`src/rtl/pq_pkg.sv`:
```
// Shared types for the priority-queue study: key/value widths, cell layout
// and the per-cell operation encoding used by the shift-register queue.
package pq_pkg;
    localparam int KEY_WIDTH = 8;
    localparam int VAL_WIDTH = 8;

    typedef struct packed {
        logic [KEY_WIDTH-1:0] key;
        logic [VAL_WIDTH-1:0] val;
    } kv_t;

    typedef struct packed {
        logic valid;
        kv_t  kv;
    } pq_cell_t;

    typedef enum logic [1:0] {
        HOLD      = 2'd0,
        SHIFT_IN  = 2'd1,
        LOAD      = 2'd2,
        SHIFT_OUT = 2'd3
    } cell_op_e;
endpackage

```
`src/rtl/sr_pq_cell.sv`:
```
// One storage cell of the shift-register priority queue. Chooses its own
// hold/shift/load operation from its neighbours and registers its entry.
module sr_pq_cell
    import pq_pkg::*;
#(
    parameter int KEY_WIDTH = pq_pkg::KEY_WIDTH,
    parameter int VAL_WIDTH = pq_pkg::VAL_WIDTH,
    parameter bit IS_HEAD   = 1'b0
) (
    input  logic                           clk,
    input  logic                           rst_n,
    input  logic                           replace_i,
    input  logic                           deq_i,
    input  logic [KEY_WIDTH+VAL_WIDTH-1:0] kvi_i,
    input  logic                           prev_valid_i,
    input  logic [KEY_WIDTH+VAL_WIDTH-1:0] prev_kv_i,
    input  logic                           prev_le_i,
    input  logic                           next_valid_i,
    input  logic [KEY_WIDTH+VAL_WIDTH-1:0] next_kv_i,
    input  logic                           next_le_i,
    output logic                           valid_o,
    output logic [KEY_WIDTH+VAL_WIDTH-1:0] kv_o,
    output logic                           le_o
);
    localparam int KVW = KEY_WIDTH + VAL_WIDTH;

    logic           valid_q, valid_d;
    logic [KVW-1:0] kv_q, kv_d;
    cell_op_e       op;

    // le_o: this cell keeps priority over the incoming entry (ties stay ahead)
    assign le_o    = valid_q && (kv_q[KVW-1:VAL_WIDTH] <= kvi_i[KVW-1:VAL_WIDTH]);
    assign valid_o = valid_q;
    assign kv_o    = kv_q;

    // Replace+deq is an insert into the list that starts at cell 1, so the
    // roles of "own" and "next" cell take the place of "prev" and "own".
    always_comb begin
        op = HOLD;
        if (replace_i && deq_i) begin
            if (next_le_i)              op = SHIFT_OUT;
            else if (IS_HEAD || le_o)   op = LOAD;
            else                        op = HOLD;
        end else if (replace_i) begin
            if (le_o)                   op = HOLD;
            else if (prev_le_i)         op = LOAD;
            else                        op = SHIFT_IN;
        end else if (deq_i) begin
            op = SHIFT_OUT;
        end
    end

    always_comb begin
        valid_d = valid_q;
        kv_d    = kv_q;
        case (op)
            SHIFT_IN: begin
                valid_d = prev_valid_i;
                kv_d    = prev_kv_i;
            end
            LOAD: begin
                valid_d = 1'b1;
                kv_d    = kvi_i;
            end
            SHIFT_OUT: begin
                valid_d = next_valid_i;
                kv_d    = next_kv_i;
            end
            default: ;
        endcase
    end

    always_ff @(posedge clk or negedge rst_n) begin
        if (!rst_n) begin
            valid_q <= 1'b0;
            kv_q    <= '0;
        end else begin
            valid_q <= valid_d;
            kv_q    <= kv_d;
        end
    end
endmodule

```
`src/rtl/sr_pq_s.sv`:
```
// Shift-register priority queue: PQ_SIZE cells kept sorted by ascending key
// with the head entry in cell 0, plus occupancy count and event flags.
module sr_pq_s
    import pq_pkg::*;
#(
    parameter int PQ_SIZE   = 8,
    parameter int KEY_WIDTH = pq_pkg::KEY_WIDTH,
    parameter int VAL_WIDTH = pq_pkg::VAL_WIDTH
) (
    input  logic                           clk,
    input  logic                           rst_n,
    input  logic                           replace,
    input  logic                           deq,
    input  logic [KEY_WIDTH+VAL_WIDTH-1:0] kvi,
    output logic [KEY_WIDTH+VAL_WIDTH-1:0] kvo,
    output logic                           ovalid,
    output logic                           empty,
    output logic                           full,
    output logic [$clog2(PQ_SIZE+1)-1:0]   count,
    output logic                           drop,
    output logic                           err
);
    localparam int KVW = KEY_WIDTH + VAL_WIDTH;
    localparam int CW  = $clog2(PQ_SIZE + 1);

    logic           c_valid [PQ_SIZE];
    logic [KVW-1:0] c_kv    [PQ_SIZE];
    logic           c_le    [PQ_SIZE];

    logic [CW-1:0]  count_q, count_d;
    logic           drop_q, drop_d;
    logic           err_q, err_d;
    logic           deq_eff;

    assign empty   = (count_q == '0);
    assign full    = (count_q == CW'(PQ_SIZE));
    // An empty-queue deq only raises err; it must not disturb the cells
    assign deq_eff = deq && !empty;

    for (genvar i = 0; i < PQ_SIZE; i++) begin : g_cell
        logic           pv, pl, nv, nl;
        logic [KVW-1:0] pk, nk;

        if (i == 0) begin : g_head
            assign pv = 1'b0;
            assign pk = '0;
            assign pl = 1'b1;
        end else begin : g_body
            assign pv = c_valid[i-1];
            assign pk = c_kv[i-1];
            assign pl = c_le[i-1];
        end

        if (i == PQ_SIZE - 1) begin : g_tail
            assign nv = 1'b0;
            assign nk = '0;
            assign nl = 1'b0;
        end else begin : g_inner
            assign nv = c_valid[i+1];
            assign nk = c_kv[i+1];
            assign nl = c_le[i+1];
        end

        sr_pq_cell #(
            .KEY_WIDTH (KEY_WIDTH),
            .VAL_WIDTH (VAL_WIDTH),
            .IS_HEAD   (i == 0)
        ) u_cell (
            .clk          (clk),
            .rst_n        (rst_n),
            .replace_i    (replace),
            .deq_i        (deq_eff),
            .kvi_i        (kvi),
            .prev_valid_i (pv),
            .prev_kv_i    (pk),
            .prev_le_i    (pl),
            .next_valid_i (nv),
            .next_kv_i    (nk),
            .next_le_i    (nl),
            .valid_o      (c_valid[i]),
            .kv_o         (c_kv[i]),
            .le_o         (c_le[i])
        );
    end

    // Full-queue insert either holds everything or evicts the tail; count stays
    always_comb begin
        count_d = count_q;
        drop_d  = 1'b0;
        err_d   = deq && empty;
        if (replace && !deq_eff) begin
            if (full) drop_d  = 1'b1;
            else      count_d = count_q + CW'(1);
        end else if (!replace && deq_eff) begin
            count_d = count_q - CW'(1);
        end
    end

    always_ff @(posedge clk or negedge rst_n) begin
        if (!rst_n) begin
            count_q <= '0;
            drop_q  <= 1'b0;
            err_q   <= 1'b0;
        end else begin
            count_q <= count_d;
            drop_q  <= drop_d;
            err_q   <= err_d;
        end
    end

    assign kvo    = c_kv[0];
    assign ovalid = c_valid[0];
    assign count  = count_q;
    assign drop   = drop_q;
    assign err    = err_q;
endmodule

```
`config.mk`:
```
export PLATFORM = asap7
export DESIGN_NAME = sr_pq_s
export DESIGN_NICKNAME = d
export VERILOG_FILES = /design/src/rtl/pq_pkg.sv /design/src/rtl/sr_pq_cell.sv /design/src/rtl/sr_pq_s.sv
export SDC_FILE = /design/constraint.sdc
export NUM_CORES = 1
export LEC_CHECK = 0
export BUFFER_PORTS_ARGS = -buffer_cell BUFx2_ASAP7_75t_R
export CAP_MARGIN = 10
export CORE_UTILIZATION = 45
export CORNER = TC
export CTS_CLUSTER_DIAMETER = 15
export DETAILED_ROUTE_END_ITERATION = 10
export RECOVER_POWER = 25
export SETUP_SLACK_MARGIN = 10.0
export SLEW_MARGIN = 20
export SYNTH_ARGS = -nofsm -noshare
export SYNTH_HDL_FRONTEND = slang
export SYNTH_SLANG_ARGS = --single-unit
export TNS_END_PERCENT = 30
```
`constraint.sdc`:
```
# times in ps, capacitances in fF
create_clock -name clk -period 852 [get_ports clk]
set_input_delay 127.8 -clock clk [delete_from_list [all_inputs] [get_ports clk]]
set_output_delay 127.8 -clock clk [all_outputs]
set_load 0.5 [all_outputs]
```
---- After elaboration in Yosys (flattened, before gate mapping) ----
Cells that the tools add are included.
operators by class
  mux-type cells .......................... 67
  eq/ne operators ......................... 26
  order comparisons ....................... 8
  $add $sub $neg .......................... 2
  reduce and logical (&&, ||, !) cells .... 27
operator list
  kind                                               number
  one-hot mux 16 bit (3 select lines)                8
  2-to-1 mux 2 bit                                   45
  <= comparator 8 bit                                8
  == test 2 bit (second input constant)              16
  one-hot mux 1 bit (3 select lines)                 8
  nonzero test 3 bit                                 8
  == test 2 x 1 -> 1 bit (second input constant)     8
  logical AND 1 bit                                  13
  2-to-1 mux 4 bit                                   3
  adder 4 x 1 -> 4 bit (second input constant)       1
  == test 4 bit (second input constant)              1
  zero test 4 bit                                    1
  subtractor 4 x 1 -> 4 bit (second input constant)  1
  zero test 1 bit                                    3
  2-to-1 mux 1 bit                                   3
  inequality test 2 bit (second input constant)      1
  AND reduction 2 bit                                1
  nonzero test 2 bit                                 1
word-level totals
  output and inout port bits .............. 25
  bits in registers ....................... 142
  logic and storage cells ................. 149
  input port bits ......................... 20

---- Longest topological paths before layout ----
Gate-level depths: netlist (run 1).
  depth after elaboration ................. 8
  depth in mapped cells ................... 13
  mapped depth without buffers ............ 9

---- Cells and area by module ----
From an unflattened synthesis (run 1), not the netlist that was laid out.
second synthesis, totals
  cell total of the unflattened synthesis .. 2217
  area total of the unflattened synthesis .. 276.612 µm²
by module, submodules not included
  module                             cells each  area an instance (µm²)  instances  seq. area each (µm²)
  sr_pq_cell (g_cell[1].u_cell ...)  286         35.429                  7          6.444
  sr_pq_cell (g_cell[0].u_cell)      166         22.016                  1          6.444
  sr_pq_s                            49          6.590                   1          2.274

---- Least setup slack after synthesis (run 1) ----
No wires, ideal clock.
  kind .................................... input to register
  start ................................... input port kvi[10]
  end ..................................... register g_cell[5].u_cell.kv_q[6]
  buffers on the path ..................... 4
  setup slack ............................. 359.2 ps
  stages on the path ...................... 11
  arrival time ............................ 464.7 ps
  library setup time ...................... 28.1 ps
  required time ........................... 823.9 ps
  cell sequence ........................... BUFx3 > BUFx3 > BUFx6f > OA22x2 > AOI221x1 > OAI21x1 > AOI211x1 > NOR2x2 > BUFx12f > AOI22x1 > AOI22x1
on the way
  cells in the longest elaborated chain, start to end .. 8
  elaborated cells on any way between the ends .. 17
  those cells by class .................... 3 x order compare; 3 x eq/ne; 7 x mux; 4 x reduce/logical
RTL lines
  what                                                                              line              RTL
  start: declaration                                                                sr_pq_s.sv:14     input logic [KEY_WIDTH+VAL_WIDTH-1:0] kvi,
  <= comparator 8 bit                                                               sr_pq_cell.sv:32  assign le_o = valid_q && (kv_q[KVW-1:VAL_WIDTH] <= kvi_i[KVW-1:VAL_WIDTH]);
  logical AND 1 bit                                                                 sr_pq_cell.sv:32
  2-to-1 mux 2 bit                                                                  sr_pq_cell.sv:46  else if (prev_le_i) op = LOAD;
  2-to-1 mux 2 bit                                                                  sr_pq_cell.sv:45  if (le_o) op = HOLD;
  2-to-1 mux 2 bit                                                                  sr_pq_cell.sv:44  end else if (replace_i) begin
  2-to-1 mux 2 bit (*)                                                              sr_pq_cell.sv:40  if (replace_i && deq_i) begin
  == test 2 bit / == test 2 x 1 -> 1 bit (equally long branches)                    sr_pq_cell.sv:56  case (op)
  one-hot mux 16 bit (3 select lines) / nonzero test 3 bit (equally long branches)  n/a
  end signal: assignment                                                            sr_pq_cell.sv:79  kv_q <= kv_d;
  end: declaration                                                                  sr_pq_cell.sv:28  logic [KVW-1:0] kv_q, kv_d;
Every way passes the cells marked *; elsewhere a longest branch is shown, timed or not.
A chain may end at the register's enable or synchronous reset.

---- Worst setup path in the final report (run 1) ----
  start ................................... input port kvi[13]
  end ..................................... register g_cell[3].u_cell.valid_q
on the way
  cells in the longest elaborated chain, start to end .. 8
  elaborated cells on any way between the ends .. 17
  those cells by class .................... 3 x order compare; 3 x eq/ne; 7 x mux; 4 x reduce/logical
RTL lines
  what                                                                             line              RTL
  <= comparator 8 bit                                                              sr_pq_cell.sv:32
  logical AND 1 bit                                                                sr_pq_cell.sv:32
  2-to-1 mux 2 bit                                                                 sr_pq_cell.sv:46
  2-to-1 mux 2 bit                                                                 sr_pq_cell.sv:45
  2-to-1 mux 2 bit                                                                 sr_pq_cell.sv:44
  2-to-1 mux 2 bit (*)                                                             sr_pq_cell.sv:40
  == test 2 bit / == test 2 x 1 -> 1 bit (equally long branches)                   sr_pq_cell.sv:56
  one-hot mux 1 bit (3 select lines) / nonzero test 3 bit (equally long branches)  n/a
  end signal: assignment                                                           sr_pq_cell.sv:78  valid_q <= valid_d;
  end: declaration                                                                 sr_pq_cell.sv:27  logic valid_q, valid_d;
Marked as above.

==> results_dict.tcl, run 1 <==
set metrics [dict create \
    hold_violations 0 \
    clkLatencyLatePin_ps 88 \
    overflow 0 \
    grt_first_pass_wirelength_mm 5.939 \
    critical_path_class "input pin to register" \
    synth-main-ff-cell "DFFASRHQNx1" \
    cts_buffers 17 \
    avgSynthCellArea_um2 0.1459 \
    layout-drive-gt1-share 0.3339 \
    core_region_area_um2 348.1 \
    internal_power_mw 0.8391 \
    max_slew_margin 0.09730 \
    ctsLongestPathBuffers 2 \
    gp_congestion 0.5840 \
    ir_drop_mv 2.412 \
    synth_commonest_cells "DFFASRHQNx1, OA211x2, NAND2x1" \
    power_density_mw_per_mm2 8701 \
    die_height_um 20.74 \
    status "finished, final reports clean" \
    n_fill_cell 1804 \
    worst_setup_path_end_kind "register" \
    crit_required_ps 914 \
    pwr-share-comb 0.526 \
    cts_tree "done" \
    synth-seq-area-share 0.3408 \
    io_buffers 44 \
    holdBufCountCts 0 \
    synth_area_leaders "DFFASRHQNx1, OA211x2, AOI22x1" \
    yosysTopAreaCellShare 0.3408 \
    swShare 0.4304 \
    cts_resized 0 \
    synthesis.area_um2 158.0 \
    num_rows 69 \
    vias 11850 \
    p_switching_mw 0.6342 \
    finalSetupViolCount 0 \
    cts_root_buffer "BUFx4" \
    min_path_type "input pin to async pin" \
    grt_max_degree 118 \
    ys_async_sr_fraction 1.000 \
    placed_cells 1314 \
    rr_worst_depth 7 \
    insertedDiodeCount 0 \
    instances_no_fill 1348 \
    drt_iter0_markers 395 \
    synth-seq-cells 142 \
    post-route-drc-count 0 \
    grt_pass1_vias 10080 \
    syn2layout_area_growth_pct 7.199 \
    leakage_nw 106.0 \
    vias_per_cell 8.794 \
    drv_slew 0 \
    arrival_ps 670 \
    die_area_um2 429.9 \
    max_freq_mhz 1644 \
    post-route-util 0.4865 \
    ant_nets 0 \
    cp_max_fo 34 \
    grtUsageTotal 0.1103 \
    finalCritPeriodShare 0.7138 \
    worst_pin_slew_ps 288.9 \
    clkPwrFrac 0.133 \
    wl_per_cell_um 2.927 \
    finClkSkew_ps 7.231 \
    syn_inst 1083 \
    yosysWarnings 1 \
    cts_setup_buffers 0 \
    drt-pass1-iter-count 4 \
    ios 45 \
    synth_most_common_cell "DFFASRHQNx1" \
    clkSinkCount 142 \
    seqPwrFrac 0.341 \
    synth_cell_types 46 \
    reg2reg_from "count[2]" \
    rsz0062_at_grt "no" \
    yosys.area.top_type "DFFASRHQNx1" \
    path_clk_slew_ps 15 \
    startpoint "kvi[13]" \
    cts-htree-levels 4 \
    initial_utilization 0.4538 \
    startpoint_type "input pin" \
    setup_tns_ps 0 \
    die_w_um 20.74 \
    hpwlAfterDp_mm 2.679 \
    maxCapViolations 0 \
    final_nets 1218 \
    wl_mm 3.946 \
    period_needed_ps 608.2 \
]
==> cell families after synthesis <==
group                      after synthesis  synth area share
DFF                                    142            0.3408
other                                    1         0.0002769
AOI/OAI and AO/OA                      424            0.3608
buffers and inverters                  176           0.07486
adders and majority gates               17           0.01458
and+or+nand+nor                        269            0.1538
xor gates and xnor gates                54           0.05492
==> through the flow <==
stage                     setup slack [ps]  power, mW  instance area, um2  hold slack [ps]
after floorplan                      359.2      1.179               164.1            57.09
after global placement               182.5      1.268               163.8            60.39
final                                243.8      1.473               169.3            55.78
after CTS                            255.1      1.469               168.9            46.31
after detailed placement             173.0      1.274               163.8            59.28
after global routing                 217.7      1.524               169.3            51.57
==> routing by layer <==
layer | wire length, um | vias up | global-route usage
M6 | 0 | 0 | 0
M7 | 0 | - | 0
M5 | 59 | 0 | 0.02041
M4 | 348 | 46 | 0.02219
M3 | 1926 | 712 | 0.2172
M1 | - | 4108 | -
M2 | 1612 | 6988 | 0.2790
==> path summary, 6_finish.rpt <==
kind                                             to  slack, ps
max                        g_cell[3].u_cell.valid_o        244
max reg2reg                g_cell[5].u_cell.kv_o[2]        247
min in group clk           g_cell[2].u_cell.kv_o[6]         61
max in group asynchronous  g_cell[0].u_cell.kv_o[8]        510
min                        g_cell[6].u_cell.kv_o[2]         56
min reg2reg                g_cell[2].u_cell.kv_o[6]         61
==> power groups by stage <==
stage / sequential, mW / clock [mW] / combinational (mW)
after CTS: 0.500 / 0.197 / 0.771
after global routing: 0.510 / 0.203 / 0.810
final: 0.503 / 0.196 / 0.775
after floorplan: 0.463 / 0 / 0.715
after global placement: 0.505 / 0 / 0.764
after detailed placement: 0.504 / 0 / 0.770
==> flip-flops by register name, summed over array words and instances (netlist names) <==
register               count
count                      4
err                        1
g_cell.u_cell.kv_o       128
drop                       1
g_cell.u_cell.valid_o      8
==> final cells by class <==
cell class	count	area [um2]	area share
Tie cell	142	6.211	0.03668
Sequential cell	142	53.83	0.3179
Clock inverter	10	0.9477	0.005597
Timing Repair Buffer	57	4.666	0.02755
Inverter	73	3.193	0.01886
Clock buffer	22	4.199	0.02480
Tap cell	138	4.024	0.02376
Multi-Input combinational cell	764	92.26	0.5449
==> layout by cell type, fill, tap and decap left out, types with 10 or more instances in the layout <==
cell type    count
AND4x1          11
MAJx2           16
OR3x1           36
OA22x2          31
OAI21x1         16
XOR2x2          25
AO21x1          57
OA211x2        107
AND2x2          26
NAND2x1         82
AO32x1          12
AOI221x1        17
OA21x2          14
TIEHIx1        142
NOR2x1          31
XNOR2x2         28
BUFx2           47
BUFx3           10
OR2x2           38
DFFASRHQNx1    142
AOI22x1         61
AOI21x1         21
AOI211x1        42
BUFx10          18
AND3x1          25
INVx1           73
==> critical path, cell delays in order <==
cell and delay [ps]:
BUFx2 67, OAI22x1 35, OR4x1 48, AOI221x1 23
OA211x2 34, OR2x2 62, OAI21x1 108, NOR2x2 85
AO22x1 45
Power figures use the tool's default switching activity.
==> inputs of run 2 (changes only) <==
clock period = 638 ps   (was 852 ps; I/O delays follow)
==> results_dict.tcl, run 2 (synthesis results as in run 1) <==
set metrics [dict create \
    ant_nets 0 \
    ios 45 \
    vias_per_cell 8.593 \
    clkLatencyLatePin_ps 88 \
    hpwlAfterDp_mm 2.679 \
    cts_buffers 17 \
    initial_utilization 0.4538 \
    cts_root_buffer "BUFx4" \
    fin_area_um2 171.2 \
    die_w_um 20.74 \
    finClkSkew_ps 6.447 \
    die_area_um2 429.9 \
    startpoint_type "input pin" \
    grt_max_degree 83 \
    die_height_um 20.74 \
    wl_mm 3.697 \
    m2_length_mm 1.553 \
    post-route-drc-count 0 \
    crit_required_ps 696 \
    cts_tree "done" \
    cts-htree-levels 4 \
    worst_pin_slew_ps 399.2 \
    power_density_mw_per_mm2 11420 \
    cp_max_fo 23 \
    min_path_type "input pin to register" \
    grtUsageTotal 0.1036 \
    overflow 0 \
    period_needed_ps 506.1 \
    worstHoldStart "deq" \
    syn2layout_area_growth_pct 8.400 \
    clkSinkCount 142 \
    gp_congestion 0.5750 \
    cts_setup_buffers 0 \
    critical_path_class "input pin to register" \
    grt_pass1_vias 10130 \
    finalSetupViolCount 0 \
    ctsLongestPathBuffers 2 \
    instances_no_fill 1367 \
    drv_slew 83 \
    rsz0062_at_grt "no" \
    hold_depth 2 \
    max_freq_mhz 1976 \
    n_fill_cell 1825 \
    wl_m3_mm 1.776 \
    largest_reg_flops 128 \
    whs_ps 30.34 \
    finalCritPeriodShare 0.7932 \
    core_region_area_um2 348.1 \
    grt_first_pass_wirelength_mm 5.655 \
    r2r-end "g_cell[5].u_cell.kv_o[9]" \
    vias 11750 \
    maxCapViolations 0 \
    path_clk_slew_ps 16 \
    max_slew_margin -0.2476 \
    wl_m4_um 301 \
    ir_drop_mv 2.885 \
    power_mw 1.955 \
    drt_iter0_markers 338 \
    arrival_ps 564 \
    layout_common_cells "DFFASRHQNx1, TIEHIx1, OA211x2" \
    place_area_um2 165.8 \
    leakage_nw 107.5 \
    wl_per_cell_um 2.704 \
    layout-drive-gt1-share 0.3442 \
    reg2reg_slack_ps 136 \
    setup_tns_ps 0 \
    reg2reg_from "g_cell[5].u_cell.kv_o[12]" \
    hold_end "err" \
    insertedDiodeCount 0 \
    worst_setup_path_end_kind "register" \
    holdBufCountCts 0 \
    hold_violations 0 \
    cts_resized 0 \
    status "finished, violations left" \
    failed_checks "slew limit" \
    drt-pass1-iter-count 4 \
    io_buffers 44 \
    rr_worst_depth 9 \
    placed_cells 1335 \
    final_nets 1237 \
    num_rows 69 \
]
run 2: changes by cell type in the layout (fill, tap and decap cells not counted):
cell | previous run | this run
BUFx24 | 1 | 0
CKINVDCx5p33 | 0 | 2
BUFx10 | 18 | 16
BUFx8 | 2 | 1
BUFx6f | 0 | 3
INVx5 | 2 | 4
INVx4 | 2 | 3
INVx3 | 3 | 2
BUFx2 | 47 | 46
INVx6 | 3 | 1
CKINVDCx6p67 | 0 | 1
BUFx3 | 10 | 28
run 2: critical path, cell delays in order:
cell and delay, ps:
BUFx2 53, XNOR2x2 51, OR5x1 50, AO21x1 26
AO22x2 52, NOR2x1 28, BUFx3 39, AO31x2 53
NOR2x2 63, AOI22x1 30
run 2: per-layer routing:
metal / up-vias / global-route usage / part of all wire
M1: 4146 / - / -
M2: 6852 / 0.2617 / 0.42
M3: 692 / 0.2020 / 0.48
M4: 53 / 0.02183 / 0.081
M5: 3 / 0.02106 / 0.016
M6: 0 / 0 / 0.0011
M7: - / 0 / 0
run 2: area by class of cell:
class / instances / area (um2) / area share
Tie cell: 142 / 6.211 / 0.03627
Multi-Input combinational cell: 764 / 92.26 / 0.5388
Timing Repair Buffer: 76 / 6.167 / 0.03602
Sequential cell: 142 / 53.83 / 0.3144
Inverter: 73 / 3.193 / 0.01865
Tap cell: 138 / 4.024 / 0.02350
Clock inverter: 13 / 1.925 / 0.01124
Clock buffer: 19 / 3.616 / 0.02112
run 2: report_power, final:
| part | switching, mW | internal, mW |
|---|---|---|
| clock network | 0.123 | 0.128 |
| logic | 0.528 | 0.508 |
| registers | 0.188 | 0.479 |
| total | 0.839 | 1.12 |
run 2: how the worst max path moves through the flow:
stage / from / slack (ps) / endpoint
CTS: g_cell[5].u_cell.kv_o[12] / 140 / g_cell[5].u_cell.valid_o
global placement: kvi[14] / 57 / g_cell[5].u_cell.valid_o
finish: kvi[14] / 132 / g_cell[5].u_cell.kv_o[9]
global route: g_cell[5].u_cell.kv_o[14] / 125 / g_cell[5].u_cell.kv_o[12]
floorplan: kvi[10] / 177 / g_cell[5].u_cell.kv_o[6]
detailed placement: kvi[14] / 54 / g_cell[5].u_cell.valid_o
run 2: stage by stage:
step                  util  setup slack [ps]
floorplan                -             177.3
global placement    0.4763             56.82
detailed placement  0.4763             53.52
CTS                 0.4922             140.2
global route        0.4919             125.0
finish              0.4919             131.9
==> inputs of run 3 (changes only) <==
clock period = 490 ps   (was 638 ps; I/O delays follow)
==> results_dict.tcl, run 3 (synthesis results as in run 1) <==
set metrics [dict create \
    finClkSkew_ps 6.674 \
    wl_per_cell_um 2.628 \
    cts_setup_buffers 0 \
    fin_area_um2 174.3 \
    rsz0062_at_grt "no" \
    ctsLongestPathBuffers 2 \
    wl_mm 3.668 \
    ant_nets 0 \
    place_area_um2 168.6 \
    hpwlAfterDp_mm 2.681 \
    initial_utilization 0.4538 \
    finalSetupViolCount 0 \
    die_area_um2 429.9 \
    cts-htree-levels 4 \
    power_density_mw_per_mm2 14830 \
    drv_slew 72 \
    maxCapViolations 0 \
    ios 45 \
    die_w_um 20.74 \
    ir_drop_mv 4.195 \
    cp_max_fo 17 \
    critical_path_class "register to register" \
    holdBufCountCts 2 \
    overflow 0 \
    endpoint "g_cell[5].u_cell.kv_o[8]" \
    status "finished, violations left" \
    core_region_area_um2 348.1 \
    drt_iter0_markers 339 \
    grt_pass1_vias 10160 \
    rr_worst_depth 7 \
    busiest_layer "M2" \
    reg2reg_slack_ps 31 \
    failed_checks "slew limit" \
    layout-drive-gt1-share 0.3593 \
    layout_common_cells "DFFASRHQNx1, TIEHIx1, OA211x2" \
    finalCritPeriodShare 0.9363 \
    placed_cells 1361 \
    clkSinkCount 142 \
    gp_congestion 0.5625 \
    setup_tns_ps 0 \
    num_rows 69 \
    grt_first_pass_wirelength_mm 5.607 \
    io_buffers 44 \
    cts_buffers 17 \
    leakage_nw 112.7 \
    grtUsageTotal 0.1025 \
    m4_usage 0.02147 \
    instances_no_fill 1396 \
    largest_reg_flops 128 \
    vias 11710 \
    clkLatencyLatePin_ps 88 \
    grtUsagem3 0.2048 \
    insertedDiodeCount 0 \
    worst_setup_path_end_kind "register" \
    use_m2 0.2572 \
    arrival_ps 521 \
    grt_max_degree 137 \
    post-route-drc-count 0 \
    startpoint_type "register" \
    crit_required_ps 552 \
    r2r-end "g_cell[5].u_cell.kv_o[8]" \
    die_height_um 20.74 \
    worst_pin_slew_ps 356.2 \
    cts_resized 0 \
    reg2reg_from "count[2]" \
    startpoint "count[2]" \
    period_needed_ps 458.8 \
    syn2layout_area_growth_pct 10.32 \
    min_path_type "input pin to register" \
    vias_per_cell 8.389 \
    cts_root_buffer "BUFx4" \
    final_nets 1267 \
    max_freq_mhz 2180 \
    cts_tree "done" \
    max_slew_margin -0.1130 \
    path_clk_slew_ps 17 \
    hold_violations 0 \
    drt-pass1-iter-count 4 \
]
==> run 3: changes by cell type in the layout (fill, tap and decap cells not counted), sizes merged <==
cell / change
BUF: +35
CKINVDC: -3
INV: -3
==> run 3: metrics by stage <==
stage | utilization | hold slack, ps | total power [mW] | worst slack (ps)
floorplan | - | 52.34 | 2.049 | 51.47
global placement | 0.4845 | 60.46 | 2.236 | 21.91
detailed placement | 0.4845 | 60.68 | 2.245 | 18.70
CTS | 0.4995 | 2.564 | 2.581 | 35.00
global route | 0.5006 | 0.4126 | 2.678 | 21.59
finish | 0.5006 | 6.849 | 2.585 | 31.21
==> run 3: how the worst min path moves through the flow <==
stage	cells after the start	slack (ps)	endpoint	from
6_report	2	7	err	deq
5_1_grt	2	0.4	err	deq
4_1_cts	2	3	err	deq
3_5_place_dp	1	61	g_cell[6].u_cell.kv_o[7]	g_cell[6].u_cell.kv_o[7]
3_3_place_gp	1	60	g_cell[6].u_cell.kv_o[6]	g_cell[6].u_cell.kv_o[6]
2_1_floorplan	0	52	count[0]	rst_n
==> run 3: final cells by class <==
class | instances | area [um2]
Inverter | 73 | 3.193
Clock buffer | 24 | 4.476
Sequential cell | 142 | 53.83
Fill cell | 1873 | 173.8
Clock inverter | 7 | 0.6124
Tap cell | 138 | 4.024
Multi-Input combinational cell | 764 | 92.26
Tie cell | 142 | 6.211
Timing Repair Buffer | 106 | 9.652
==> run 3: power breakdown <==
part	leakage (nW)	total (mW)	internal [mW]	switching, mW
Combinational	79.6	1.38	0.687	0.692
Sequential	25.8	0.868	0.624	0.244
Clock	7.28	0.338	0.192	0.145
==> run 3: critical path, stage by stage (launching register included) <==
cell	delay [ps]
DFFASRHQNx1	78
AND4x1	61
OR2x2	49
AND2x2	43
INVx1	38
AOI211x1	55
NOR2x2	71
AOI22x1	29
==> run 3: routing by layer <==
| layer | share of wire | up-vias | wire length (um) |
|---|---|---|---|
| M5 | 0.014 | 0 | 50 |
| M1 | - | 4204 | - |
| M6 | 0 | 0 | 0 |
| M2 | 0.41 | 6819 | 1504 |
| M7 | 0 | - | 0 |
| M4 | 0.078 | 51 | 286 |
| M3 | 0.50 | 637 | 1827 |
